[src/rtl/tally_serializer_if.sv]
// Handshake bundle for tally_serializer: code input channel, serial beat output, status.
interface tally_serializer_if #(
  parameter int unsigned N = 6
);
  logic         in_valid;
  logic         in_ready;
  logic [N:0]   in_code;
  logic         out_valid;
  logic         out_ready;
  logic         out_bit;
  logic         out_last;
  logic [N-1:0] therm;
  logic         err;

  modport master (
    output in_valid,
    output in_code,
    output out_ready,
    input  in_ready,
    input  out_valid,
    input  out_bit,
    input  out_last,
    input  therm,
    input  err
  );

  modport slave (
    input  in_valid,
    input  in_code,
    input  out_ready,
    output in_ready,
    output out_valid,
    output out_bit,
    output out_last,
    output therm,
    output err
  );
endinterface

[src/rtl/tally_serializer.sv]
// Turns a one-hot tally code k into an N-beat serial stream (k ones, then N-k zeros)
// and latches the matching low-aligned thermometer; malformed codes pulse err.
module tally_serializer #(
  parameter int unsigned N = 6
) (
  input logic              clk,
  input logic              rst_n,
  tally_serializer_if.slave bus
);

  localparam int unsigned CW = $clog2(N + 1);

  localparam logic [0:0] StIdle = 1'b0;
  localparam logic [0:0] StEmit = 1'b1;

  logic [0:0]    state_q, state_d;
  logic [CW-1:0] k_q, k_d;
  logic [CW-1:0] beat_q, beat_d;
  logic [N-1:0]  therm_q, therm_d;
  logic          err_q, err_d;

  logic [CW-1:0] code_idx;
  logic          code_seen;
  logic          code_multi;
  logic          code_ok;
  logic [N-1:0]  code_therm;
  logic          at_last;

  // Position of the set bit, plus a flag for zero or multiple set bits.
  always_comb begin
    code_idx   = '0;
    code_seen  = 1'b0;
    code_multi = 1'b0;
    for (int unsigned i = 0; i <= N; i++) begin
      if (bus.in_code[i]) begin
        if (code_seen) begin
          code_multi = 1'b1;
        end
        code_seen = 1'b1;
        code_idx  = CW'(i);
      end
    end
    code_ok = code_seen & ~code_multi;
  end

  always_comb begin
    code_therm = '0;
    for (int unsigned i = 0; i < N; i++) begin
      code_therm[i] = (CW'(i) < code_idx);
    end
  end

  assign at_last = (beat_q == CW'(N - 1));

  always_comb begin
    state_d = state_q;
    k_d     = k_q;
    beat_d  = beat_q;
    therm_d = therm_q;
    err_d   = 1'b0;
    case (state_q)
      StIdle: begin
        if (bus.in_valid) begin
          if (code_ok) begin
            k_d     = code_idx;
            beat_d  = '0;
            therm_d = code_therm;
            state_d = StEmit;
          end else begin
            err_d = 1'b1;
          end
        end
      end
      StEmit: begin
        if (bus.out_ready) begin
          if (at_last) begin
            state_d = StIdle;
          end else begin
            beat_d = beat_q + CW'(1);
          end
        end
      end
      default: state_d = StIdle;
    endcase
  end

  always_ff @(posedge clk or negedge rst_n) begin
    if (!rst_n) begin
      state_q <= StIdle;
      k_q     <= '0;
      beat_q  <= '0;
      therm_q <= '0;
      err_q   <= 1'b0;
    end else begin
      state_q <= state_d;
      k_q     <= k_d;
      beat_q  <= beat_d;
      therm_q <= therm_d;
      err_q   <= err_d;
    end
  end

  // Outputs decode only from registered state, so there is no input-to-output path.
  assign bus.in_ready  = (state_q == StIdle);
  assign bus.out_valid = (state_q == StEmit);
  assign bus.out_bit   = (state_q == StEmit) && (beat_q < k_q);
  assign bus.out_last  = (state_q == StEmit) && at_last;
  assign bus.therm     = therm_q;
  assign bus.err       = err_q;

endmodule

[src/flat_wrapper.sv]
// flat-port wrapper written by rule: the top's interface ports become plain ports
module tally_serializer_flat 
#(
  parameter int unsigned N = 6
)
  (clk, rst_n, bus_in_valid, bus_in_code, bus_out_ready, bus_in_ready, bus_out_valid, bus_out_bit, bus_out_last, bus_therm, bus_err);
  tally_serializer_if #(.N(N)) bus_i ();
  input logic clk;
  input logic rst_n;
  input wire logic [$bits(bus_i.in_valid)-1:0] bus_in_valid;
  input wire logic [$bits(bus_i.in_code)-1:0] bus_in_code;
  input wire logic [$bits(bus_i.out_ready)-1:0] bus_out_ready;
  output wire logic [$bits(bus_i.in_ready)-1:0] bus_in_ready;
  output wire logic [$bits(bus_i.out_valid)-1:0] bus_out_valid;
  output wire logic [$bits(bus_i.out_bit)-1:0] bus_out_bit;
  output wire logic [$bits(bus_i.out_last)-1:0] bus_out_last;
  output wire logic [$bits(bus_i.therm)-1:0] bus_therm;
  output wire logic [$bits(bus_i.err)-1:0] bus_err;
  assign bus_i.in_valid = bus_in_valid;
  assign bus_i.in_code = bus_in_code;
  assign bus_i.out_ready = bus_out_ready;
  assign bus_in_ready = bus_i.in_ready;
  assign bus_out_valid = bus_i.out_valid;
  assign bus_out_bit = bus_i.out_bit;
  assign bus_out_last = bus_i.out_last;
  assign bus_therm = bus_i.therm;
  assign bus_err = bus_i.err;
  tally_serializer #(.N(N)) u_core (.clk(clk), .rst_n(rst_n), .bus(bus_i));
endmodule
[config.mk]
export PLATFORM = asap7
export DESIGN_NAME = tally_serializer_flat
export DESIGN_NICKNAME = d
export VERILOG_FILES = /design/src/rtl/tally_serializer_if.sv /design/src/rtl/tally_serializer.sv /design/src/flat_wrapper.sv
export SDC_FILE = /design/constraint.sdc
export NUM_CORES = 1
export LEC_CHECK = 0
export BUFFER_PORTS_ARGS = -buffer_cell BUFx4_ASAP7_75t_R
export CAP_MARGIN = 20
export CORE_ASPECT_RATIO = 0.5
export CORE_MARGIN = 1.2
export CORE_UTILIZATION = 31
export CORNER = BC
export CTS_BUF_LIST = BUFx16f_ASAP7_75t_R
export DETAILED_ROUTE_END_ITERATION = 10
export REMOVE_ABC_BUFFERS = 1
export SYNTH_ARGS = -nofsm -noshare
export SYNTH_HDL_FRONTEND = slang
export SYNTH_SLANG_ARGS = --single-unit
[constraint.sdc]
# times in ps, capacitances in fF
create_clock -name clk -period 404 [get_ports clk]
set_input_delay 20.2 -clock clk [delete_from_list [all_inputs] [get_ports clk]]
set_output_delay 20.2 -clock clk [all_outputs]
set_load 5 [all_outputs]
==> results of run 1 <==
## how the worst max path moves through the flow
| stage | startpoint | to | cells after the start |
|---|---|---|---|
| 5_1_grt | u_core.bus.out_valid | u_core.bus.therm[5] | 4 |
| 3_5_place_dp | bus_in_code[6] | u_core.bus.therm[5] | 6 |
| 2_1_floorplan | u_core.bus.out_valid | u_core.bus.therm[3] | 4 |
| 3_3_place_gp | bus_in_code[6] | u_core.bus.therm[5] | 6 |
| 4_1_cts | u_core.bus.out_valid | u_core.bus.therm[5] | 4 |
| 6_report | u_core.bus.out_valid | u_core.bus.therm[5] | 4 |
## registers in the layout, indices dropped and copies added (netlist names)
register              cells
u_core.bus.therm          6
u_core.bus.out_valid      1
u_core.beat_q             3
u_core.bus.err            1
u_core.k_q                2
## area by class of cell
class	instances	share of cell area
multi-input combinational	53	0.339
clock buffer	3	0.0621
tie	13	0.0367
clock inverter	1	0.00282
sequential	13	0.318
timing repair buffer	22	0.143
inverter	15	0.0423
tap	30	0.0564
## synthesized netlist by cell type
cell,n
AND3x1,3
AOI21x1,2
TIEHIx1,1
MAJx2,4
AND4x1,2
OA21x2,5
NAND2x1,8
AND2x2,3
XNOR2x1,1
OR2x2,3
AO32x1,3
OR5x1,1
DFFASRHQNx1,13
BUFx3,2
INVx1,15
OR4x1,1
NOR2x1,3
BUFx2,2
OR3x1,7
AO21x1,5
OAI21x1,1
OA211x2,1
## cells by family (layout without fill, tap and decap cells)
logic type               count (synthesis)  count (layout)  synth area share
adder cells (fa/ha/maj)                  4               4            0.0469
buffers and inverters                   19              41            0.0872
other                                    1              13           0.00391
AO/OA/AOI/OAI                           17              17             0.158
AND/OR/NAND/NOR                         31              31             0.249
flip-flops                              13              13             0.440
XOR/XNOR                                 1               1            0.0156
## per-layer routing
| metal | share of wire | global-route usage | wire [µm] | vias to the layer above |
|---|---|---|---|---|
| M6 | 0 | 0 | 0 | 0 |
| M5 | 0.068 | 0.0241 | 15 | 0 |
| M7 | 0 | 0 | 0 | - |
| M1 | - | - | - | 337 |
| M4 | 0.095 | 0.0194 | 21 | 18 |
| M3 | 0.40 | 0.0653 | 89 | 52 |
| M2 | 0.42 | 0.0929 | 93 | 451 |
## cell usage in the layout (no fill, tap or decap)
cell / instances
BUFx16f: 3
INVx1: 16
OR4x1: 1
DFFASRHQNx1: 13
AOI21x1: 2
OR5x1: 1
OAI21x1: 1
BUFx2: 1
TIEHIx1: 13
AND3x1: 3
OR2x2: 3
XNOR2x1: 1
AND4x1: 2
MAJx2: 4
AO21x1: 5
BUFx4: 21
NAND2x1: 8
AO32x1: 3
AND2x2: 3
OA211x2: 1
OR3x1: 7
OA21x2: 5
NOR2x1: 3
## power by group
| part | internal (mW) | switching (mW) |
|---|---|---|
| clock network | 0.0681 | 0.0225 |
| registers | 0.0682 | 0.0168 |
| logic | 0.0537 | 0.0553 |
| total | 0.190 | 0.0946 |
## through the flow
step | setup slack (ps) | utilization | total power, mW | hold slack [ps] | cells
floorplan | 164 | - | 0.162 | 3.30 | 94
global placement | 177 | 0.423 | 0.195 | 30.0 | 145
detailed placement | 177 | 0.423 | 0.195 | 30.0 | 145
CTS | 181 | 0.454 | 0.287 | 7.88 | 150
global route | 170 | 0.454 | 0.294 | 8.88 | 150
finish | 179 | 0.454 | 0.285 | 8.07 | 150
==> impl_metrics.tcl, run 1 <==
set metrics [dict create \
    status "completed" \
    worstSetupPathType "flip-flop to flip-flop" \
    tns_ps 0 \
    clk_pin_slew_ps 7 \
    path_cells "INVx1, OR5x1, NAND2x1, OA21x2" \
    synthDominantCellAreaShare 0.440 \
    nFillCells 204 \
    r2r_slack_ps 179 \
    drt-initial-drc-count 52 \
    start_util 0.328 \
    clk_path_buf_depth 2 \
    multiInputGateArea_um2 5.25 \
    synth_seq_cells 13 \
    crit_path_top_delay_cell "OR5x1" \
    rows 15 \
    cts_tree "built" \
    clk_latency_ps 27 \
    clock_skew_ps 0.626 \
    grt_pass1_vias 847 \
    yosys.area.top_type "DFFASRHQNx1" \
    placed_cell_area_um2 14.4 \
    die_h_um 6.65 \
    slowest_delay_ps 84 \
    gp_congestion 0.556 \
    rsz0062_at_grt "false" \
    slew_headroom 0.613 \
    root_buffer "BUFx16f" \
    syn-cell-area_um2 11.2 \
    crit_fanout 20 \
    critPathCaptureType "flip-flop" \
    num_vias 858 \
    vdd_drop_max_mv 3.69 \
    synthTopCellsByArea "DFFASRHQNx1, NAND2x1, INVx1" \
    synthToLayoutAreaGrowth_pct 38.4 \
    finalWirelength_um 220 \
    hp-class "primary input to async pin" \
    r2r_start "u_core.bus.out_valid" \
    drc_errors 0 \
    io_buffers 21 \
    drv_cap 0 \
    setup_viol 0 \
    h-tree-depth 1 \
    finalMaxSlewViolations 0 \
    final_antenna_net_count 0 \
    worstReg2RegEnd "u_core.bus.therm[5]" \
    path_delay_family "simple AND/OR/NAND/NOR gates" \
    drive_gt1_frac 0.342 \
    start_kind "flip-flop" \
    p_leak_nw 9.36 \
    syn_inst 86 \
    hold_viol 0 \
    finalCritPeriodShare 0.557 \
    die_width_um 10.9 \
    grt_first_pass_wirelength_um 374 \
    dp_hpwl_um 171 \
    power.density_nw_per_um2 18400 \
    core-area_um2 34.1 \
    grt_max_degree 21 \
    finish.instance_area_um2 15.5 \
    wl_per_cell_um 1.47 \
    ys_types 22 \
    drtPass1Iterations 4 \
    ctsResizeCount 0 \
    fmax_mhz 4450 \
    rr_worst_depth 4 \
    regArea_um2 4.93 \
    cts_sinks 13 \
    io_pins 22 \
    grt-ovfl-total 0 \
    post_drt_via_cell_ratio 5.72 \
    hold_buffers 1 \
    avgSynthCellArea_um2 0.130 \
    cts_made_buffers 3 \
    cp_num_buf_inv 1 \
    crit_required_ps 418 \
    cp_data_arrival_time_ps 239 \
    yosysWarnings 1 \
    synth_seq_area_share 0.440 \
    antennaDiodeCount 0 \
    finalCriticalPeriod_ps 225 \
    die_area_um2 72.5 \
    grt_usage 0.0407 \
    fin_nets 132 \
    worstMarginPinSlew_ps 124 \
    post-cts-setup-buffers 0 \
]
(Power assumes the default switching activity.)
==> inputs of run 2 (changes only) <==
==> constraint.sdc (replaced) <==
# times in ps, capacitances in fF
create_clock -name clk -period 210 [get_ports clk]
set_input_delay 10.5 -clock clk [delete_from_list [all_inputs] [get_ports clk]]
set_output_delay 10.5 -clock clk [all_outputs]
set_load 5 [all_outputs]
==> impl_metrics.tcl, run 2 (synthesized netlist as in run 1, its figures left out) <==
set metrics [dict create \
    cts_sinks 13 \
    clk_pin_slew_ps 7 \
    rows 15 \
    worstSetupPathType "flip-flop to primary output" \
    path_delay_family "flip-flops" \
    drc_errors 0 \
    critPathCaptureType "primary output" \
    regArea_um2 4.93 \
    placed_cells 148 \
    power.density_nw_per_um2 34800 \
    fin_nets 137 \
    r2r_start "u_core.bus.out_valid" \
    finish.instance_area_um2 15.9 \
    cp_data_arrival_time_ps 189 \
    setup_viol 0 \
    worstMarginPinSlew_ps 43.0 \
    worst_path_most_repeated_cell "MAJx2" \
    p_switching_uw 183 \
    cp_num_buf_inv 2 \
    slew_headroom 0.865 \
    h-tree-depth 1 \
    hp-class "primary input to flip-flop" \
    die_h_um 6.65 \
    ctsResizeCount 0 \
    finalNonFillerCells 155 \
    vdd_drop_max_mv 6.83 \
    post_drt_via_cell_ratio 5.70 \
    hold_ws_ps 7.27 \
    final_common_cell "BUFx4" \
    num_vias 884 \
    tns_ps 0 \
    finalCritPeriodShare 0.948 \
    clock_skew_ps 0.722 \
    finalCriticalPeriod_ps 199 \
    seqPwrFrac 0.286 \
    total_power_uw 554 \
    final_cell_mix "BUFx4, INVx1, DFFASRHQNx1, TIEHIx1, NAND2x1" \
    drive_gt1_frac 0.368 \
    worstSetupStartpoint "u_core.beat_q[0]" \
    fmax_mhz 5020 \
    p_comb_frac 0.401 \
    final_antenna_net_count 0 \
    p_leak_nw 9.84 \
    post-cts-setup-buffers 0 \
    gp_congestion 0.543 \
    rr_worst_depth 5 \
    status "completed" \
    crit_fanout 6 \
    grt_max_degree 15 \
    antennaDiodeCount 0 \
    swShare 0.330 \
    finish.utilization 0.466 \
    hold_end "u_core.bus.therm[5]" \
    pwr-share-clk 0.313 \
    crit_path_top_delay_cell "DFFASRHQNx1" \
    start_util 0.328 \
    finalWirelength_um 214 \
    whs_path_depth 2 \
    wl_per_cell_um 1.38 \
    setup_ws_ps 10.9 \
    clk_latency_ps 27 \
    cts_tree "built" \
    worstReg2RegEnd "u_core.bus.therm[0]" \
    multiInputGateArea_um2 5.25 \
    grt_first_pass_wirelength_um 362 \
    place_ws_ps 25.6 \
    path_cells "INVx1, OR2x2, MAJx2, MAJx2, NOR2x1, BUFx4" \
    io_pins 22 \
    hold_viol 0 \
    clk_path_buf_depth 2 \
    grt_usage 0.0392 \
    die_area_um2 72.5 \
    slowest_delay_ps 54 \
    drtPass1Iterations 3 \
    root_buffer "BUFx16f" \
    rsz0062_at_grt "false" \
    start_kind "flip-flop" \
    p_int_uw 371 \
    cts_made_buffers 3 \
    drt-initial-drc-count 15 \
    placed_cell_area_um2 14.7 \
    r2r_slack_ps 42 \
    drv_cap 0 \
    dp_hpwl_um 174 \
    synthToLayoutAreaGrowth_pct 42.1 \
    nFillCells 189 \
    finalMaxSlewViolations 0 \
    hold_buffers 2 \
    hold_start "bus_in_code[6]" \
    crit_required_ps 200 \
    largest_reg_flops 6 \
    die_width_um 10.9 \
    grt_pass1_vias 822 \
    grt-ovfl-total 0 \
    core-area_um2 34.1 \
    io_buffers 21 \
]
-- run 2: cell count changes in the layout (fill, tap and decap cells not counted) --
cell   previous run  this run
BUFx3             0         3
BUFx2             1         3
-- run 2: layout make-up --
class / instances / share of cell area
Timing Repair Buffer: 27 / 0.165
Tap cell: 30 / 0.0550
Inverter: 15 / 0.0412
Tie cell: 13 / 0.0357
Sequential cell: 13 / 0.310
Clock buffer: 3 / 0.0605
Multi-Input combinational cell: 53 / 0.330
Clock inverter: 1 / 0.00275
-- run 2: worst register-to-register path, stage by stage (launching register included) --
cell and delay [ps]:
DFFASRHQNx1 42, INVx1 21, OR5x1 37, BUFx3 26, NAND2x1 14, OA21x2 17
-- run 2: power groups by stage --
| stage | Combinational (mW) | Sequential, mW | Clock (mW) |
|---|---|---|---|
| after floorplan | 0.145 | 0.167 | 0 |
| after global placement | 0.222 | 0.159 | 0 |
| after detailed placement | 0.222 | 0.159 | 0 |
| after CTS | 0.223 | 0.158 | 0.174 |
| after global routing | 0.233 | 0.161 | 0.179 |
| final | 0.222 | 0.159 | 0.173 |
-- run 2: how the worst max path moves through the flow --
stage | endpoint | cells past startpoint | slack [ps]
after global routing | bus_out_bit | 6 | 5
after detailed placement | u_core.bus.therm[3] | 7 | 26
after global placement | u_core.bus.therm[3] | 7 | 26
after CTS | bus_out_bit | 6 | 12
after floorplan | u_core.bus.therm[3] | 4 | -30
final | bus_out_bit | 6 | 11
-- run 2: routing by layer --
layer | wire length (µm) | GRT usage | vias up
M7 | 0 | 0 | -
M6 | 0 | 0 | 0
M5 | 15 | 0.0210 | 0
M4 | 17 | 0.0173 | 18
M3 | 84 | 0.0630 | 51
M2 | 97 | 0.0927 | 468
M1 | - | - | 347
==> inputs of run 3 (changes only) <==
--- a/config.mk
+++ b/config.mk
@@ -7,12 +7,13 @@
 export LEC_CHECK = 0
 export BUFFER_PORTS_ARGS = -buffer_cell BUFx4_ASAP7_75t_R
 export CAP_MARGIN = 20
-export CORE_ASPECT_RATIO = 0.5
 export CORE_MARGIN = 1.2
-export CORE_UTILIZATION = 31
+export CORE_UTILIZATION = 52
 export CORNER = BC
 export CTS_BUF_LIST = BUFx16f_ASAP7_75t_R
 export DETAILED_ROUTE_END_ITERATION = 10
+export MAX_ROUTING_LAYER = M5
+export PLACE_DENSITY = 0.79
 export REMOVE_ABC_BUFFERS = 1
 export SYNTH_ARGS = -nofsm -noshare
 export SYNTH_HDL_FRONTEND = slang
==> impl_metrics.tcl, run 3 (synthesized netlist as in run 1, its figures left out) <==
set metrics [dict create \
    finalCritPeriodShare 0.946 \
    num_vias 856 \
    fmax_mhz 5030 \
    h-tree-depth 1 \
    dp_hpwl_um 168 \
    total_power_uw 555 \
    pwr-share-clk 0.312 \
    post_drt_via_cell_ratio 5.49 \
    largest_reg_flops 6 \
    post-cts-setup-buffers 0 \
    root_buffer "BUFx16f" \
    io_buffers 21 \
    grt-ovfl-total 0 \
    critPathCaptureType "primary output" \
    clk_pin_slew_ps 7 \
    seqPwrFrac 0.283 \
    p_switching_uw 184 \
    hold_viol 0 \
    core-area_um2 19.8 \
    rows 16 \
    hp-class "primary input to flip-flop" \
    die_area_um2 49.6 \
    drive_gt1_frac 0.363 \
    clk_path_buf_depth 2 \
    finalMaxSlewViolations 0 \
    tns_ps 0 \
    rsz0062_at_grt "false" \
    final_cell_mix "BUFx4, INVx1, DFFASRHQNx1, TIEHIx1, NAND2x1" \
    wl_per_cell_um 1.37 \
    slew_headroom 0.864 \
    cp_data_arrival_time_ps 188 \
    antennaDiodeCount 0 \
    crit_fanout 6 \
    p_comb_frac 0.405 \
    cts_tree "built" \
    grt_usage 0.0764 \
    finalWirelength_um 213 \
    gp_congestion 0.538 \
    io_pins 22 \
    p_leak_nw 9.69 \
    worstSetupPathType "flip-flop to primary output" \
    start_kind "flip-flop" \
    clock_skew_ps 0.848 \
    vdd_drop_max_mv 18.4 \
    cts_made_buffers 3 \
    die_h_um 7.04 \
    drtPass1Iterations 2 \
    crit_required_ps 200 \
    grt_pass1_vias 831 \
    worstMarginPinSlew_ps 43.7 \
    grt_first_pass_wirelength_um 364 \
    drc_errors 0 \
    p_int_uw 371 \
    fin_nets 136 \
    finalCriticalPeriod_ps 199 \
    cts_sinks 13 \
    hold_ws_ps 7.46 \
    setup_viol 0 \
    drv_cap 0 \
    grt_max_degree 21 \
    clk_latency_ps 27 \
    final_common_cell "BUFx4" \
    swShare 0.331 \
    status "completed" \
    drt-initial-drc-count 20 \
    final_antenna_net_count 0 \
    synthToLayoutAreaGrowth_pct 41.8 \
    power.density_nw_per_um2 34900 \
    die_width_um 7.04 \
    ctsResizeCount 0 \
    start_util 0.565 \
]
==> run 3: final timing paths <==
kind / start / to / slack, ps / cells past startpoint
max in group asynchronous: rst_n / u_core.k_q[1] / 185 / 3
worst min-delay path: bus_in_code[6] / u_core.bus.therm[5] / 7 / 2
min in group asynchronous: rst_n / u_core.k_q[0] / 15 / 3
worst max register to register: u_core.bus.out_valid / u_core.bus.therm[0] / 40 / 5
worst max-delay path: u_core.beat_q[0] / bus_out_bit / 11 / 6
worst min register to register: u_core.k_q[0] / u_core.k_q[0] / 39 / 1
==> run 3: metrics by stage <==
step                utilization  instance area, µm²  std cells  worst slack (ps)
floorplan                     -                11.4         94             -29.6
global placement          0.739                14.7        149              25.8
detailed placement        0.739                14.7        149              24.4
CTS                       0.801                15.9        156              12.4
global route              0.801                15.9        156              4.88
finish                    0.801                15.9        156              11.3
==> run 3: per-layer routing <==
| metal | wire length (µm) | global-route usage |
|---|---|---|
| M6 | 0 | - |
| M7 | 0 | - |
| M4 | 19 | 0.0258 |
| M3 | 100 | 0.109 |
| M5 | 10 | 0.0282 |
| M2 | 83 | 0.126 |
==> run 3: critical path: stages, from the launching register on <==
cell and delay (ps):
DFFASRHQNx1 53, INVx1 19, OR2x2 20, MAJx2 20, MAJx2 20, NOR2x1 7
BUFx4 21
==> run 3: layout make-up <==
class / instances / area, µm²
inverter: 15 / 0.656
multi-input combinational: 53 / 5.25
tie: 13 / 0.569
fill: 89 / 3.95
clock inverter: 1 / 0.0437
sequential: 13 / 4.93
clock buffer: 3 / 0.962
tap: 32 / 0.933
timing repair buffer: 26 / 2.54
==> run 3: repair_timing <==
item	in CTS	in global routing
endpoints found under the hold margin	14	0
hold buffers	3	0
endpoints found under the setup margin	0	0
==> run 3: power groups by stage <==
stage / combinational (mW) / clock (mW) / sequential [mW]
2_1_floorplan: 0.145 / 0 / 0.167
6_report: 0.225 / 0.173 / 0.157
4_1_cts: 0.225 / 0.174 / 0.157
3_3_place_gp: 0.221 / 0 / 0.157
3_5_place_dp: 0.224 / 0 / 0.158
5_1_grt: 0.234 / 0.177 / 0.160
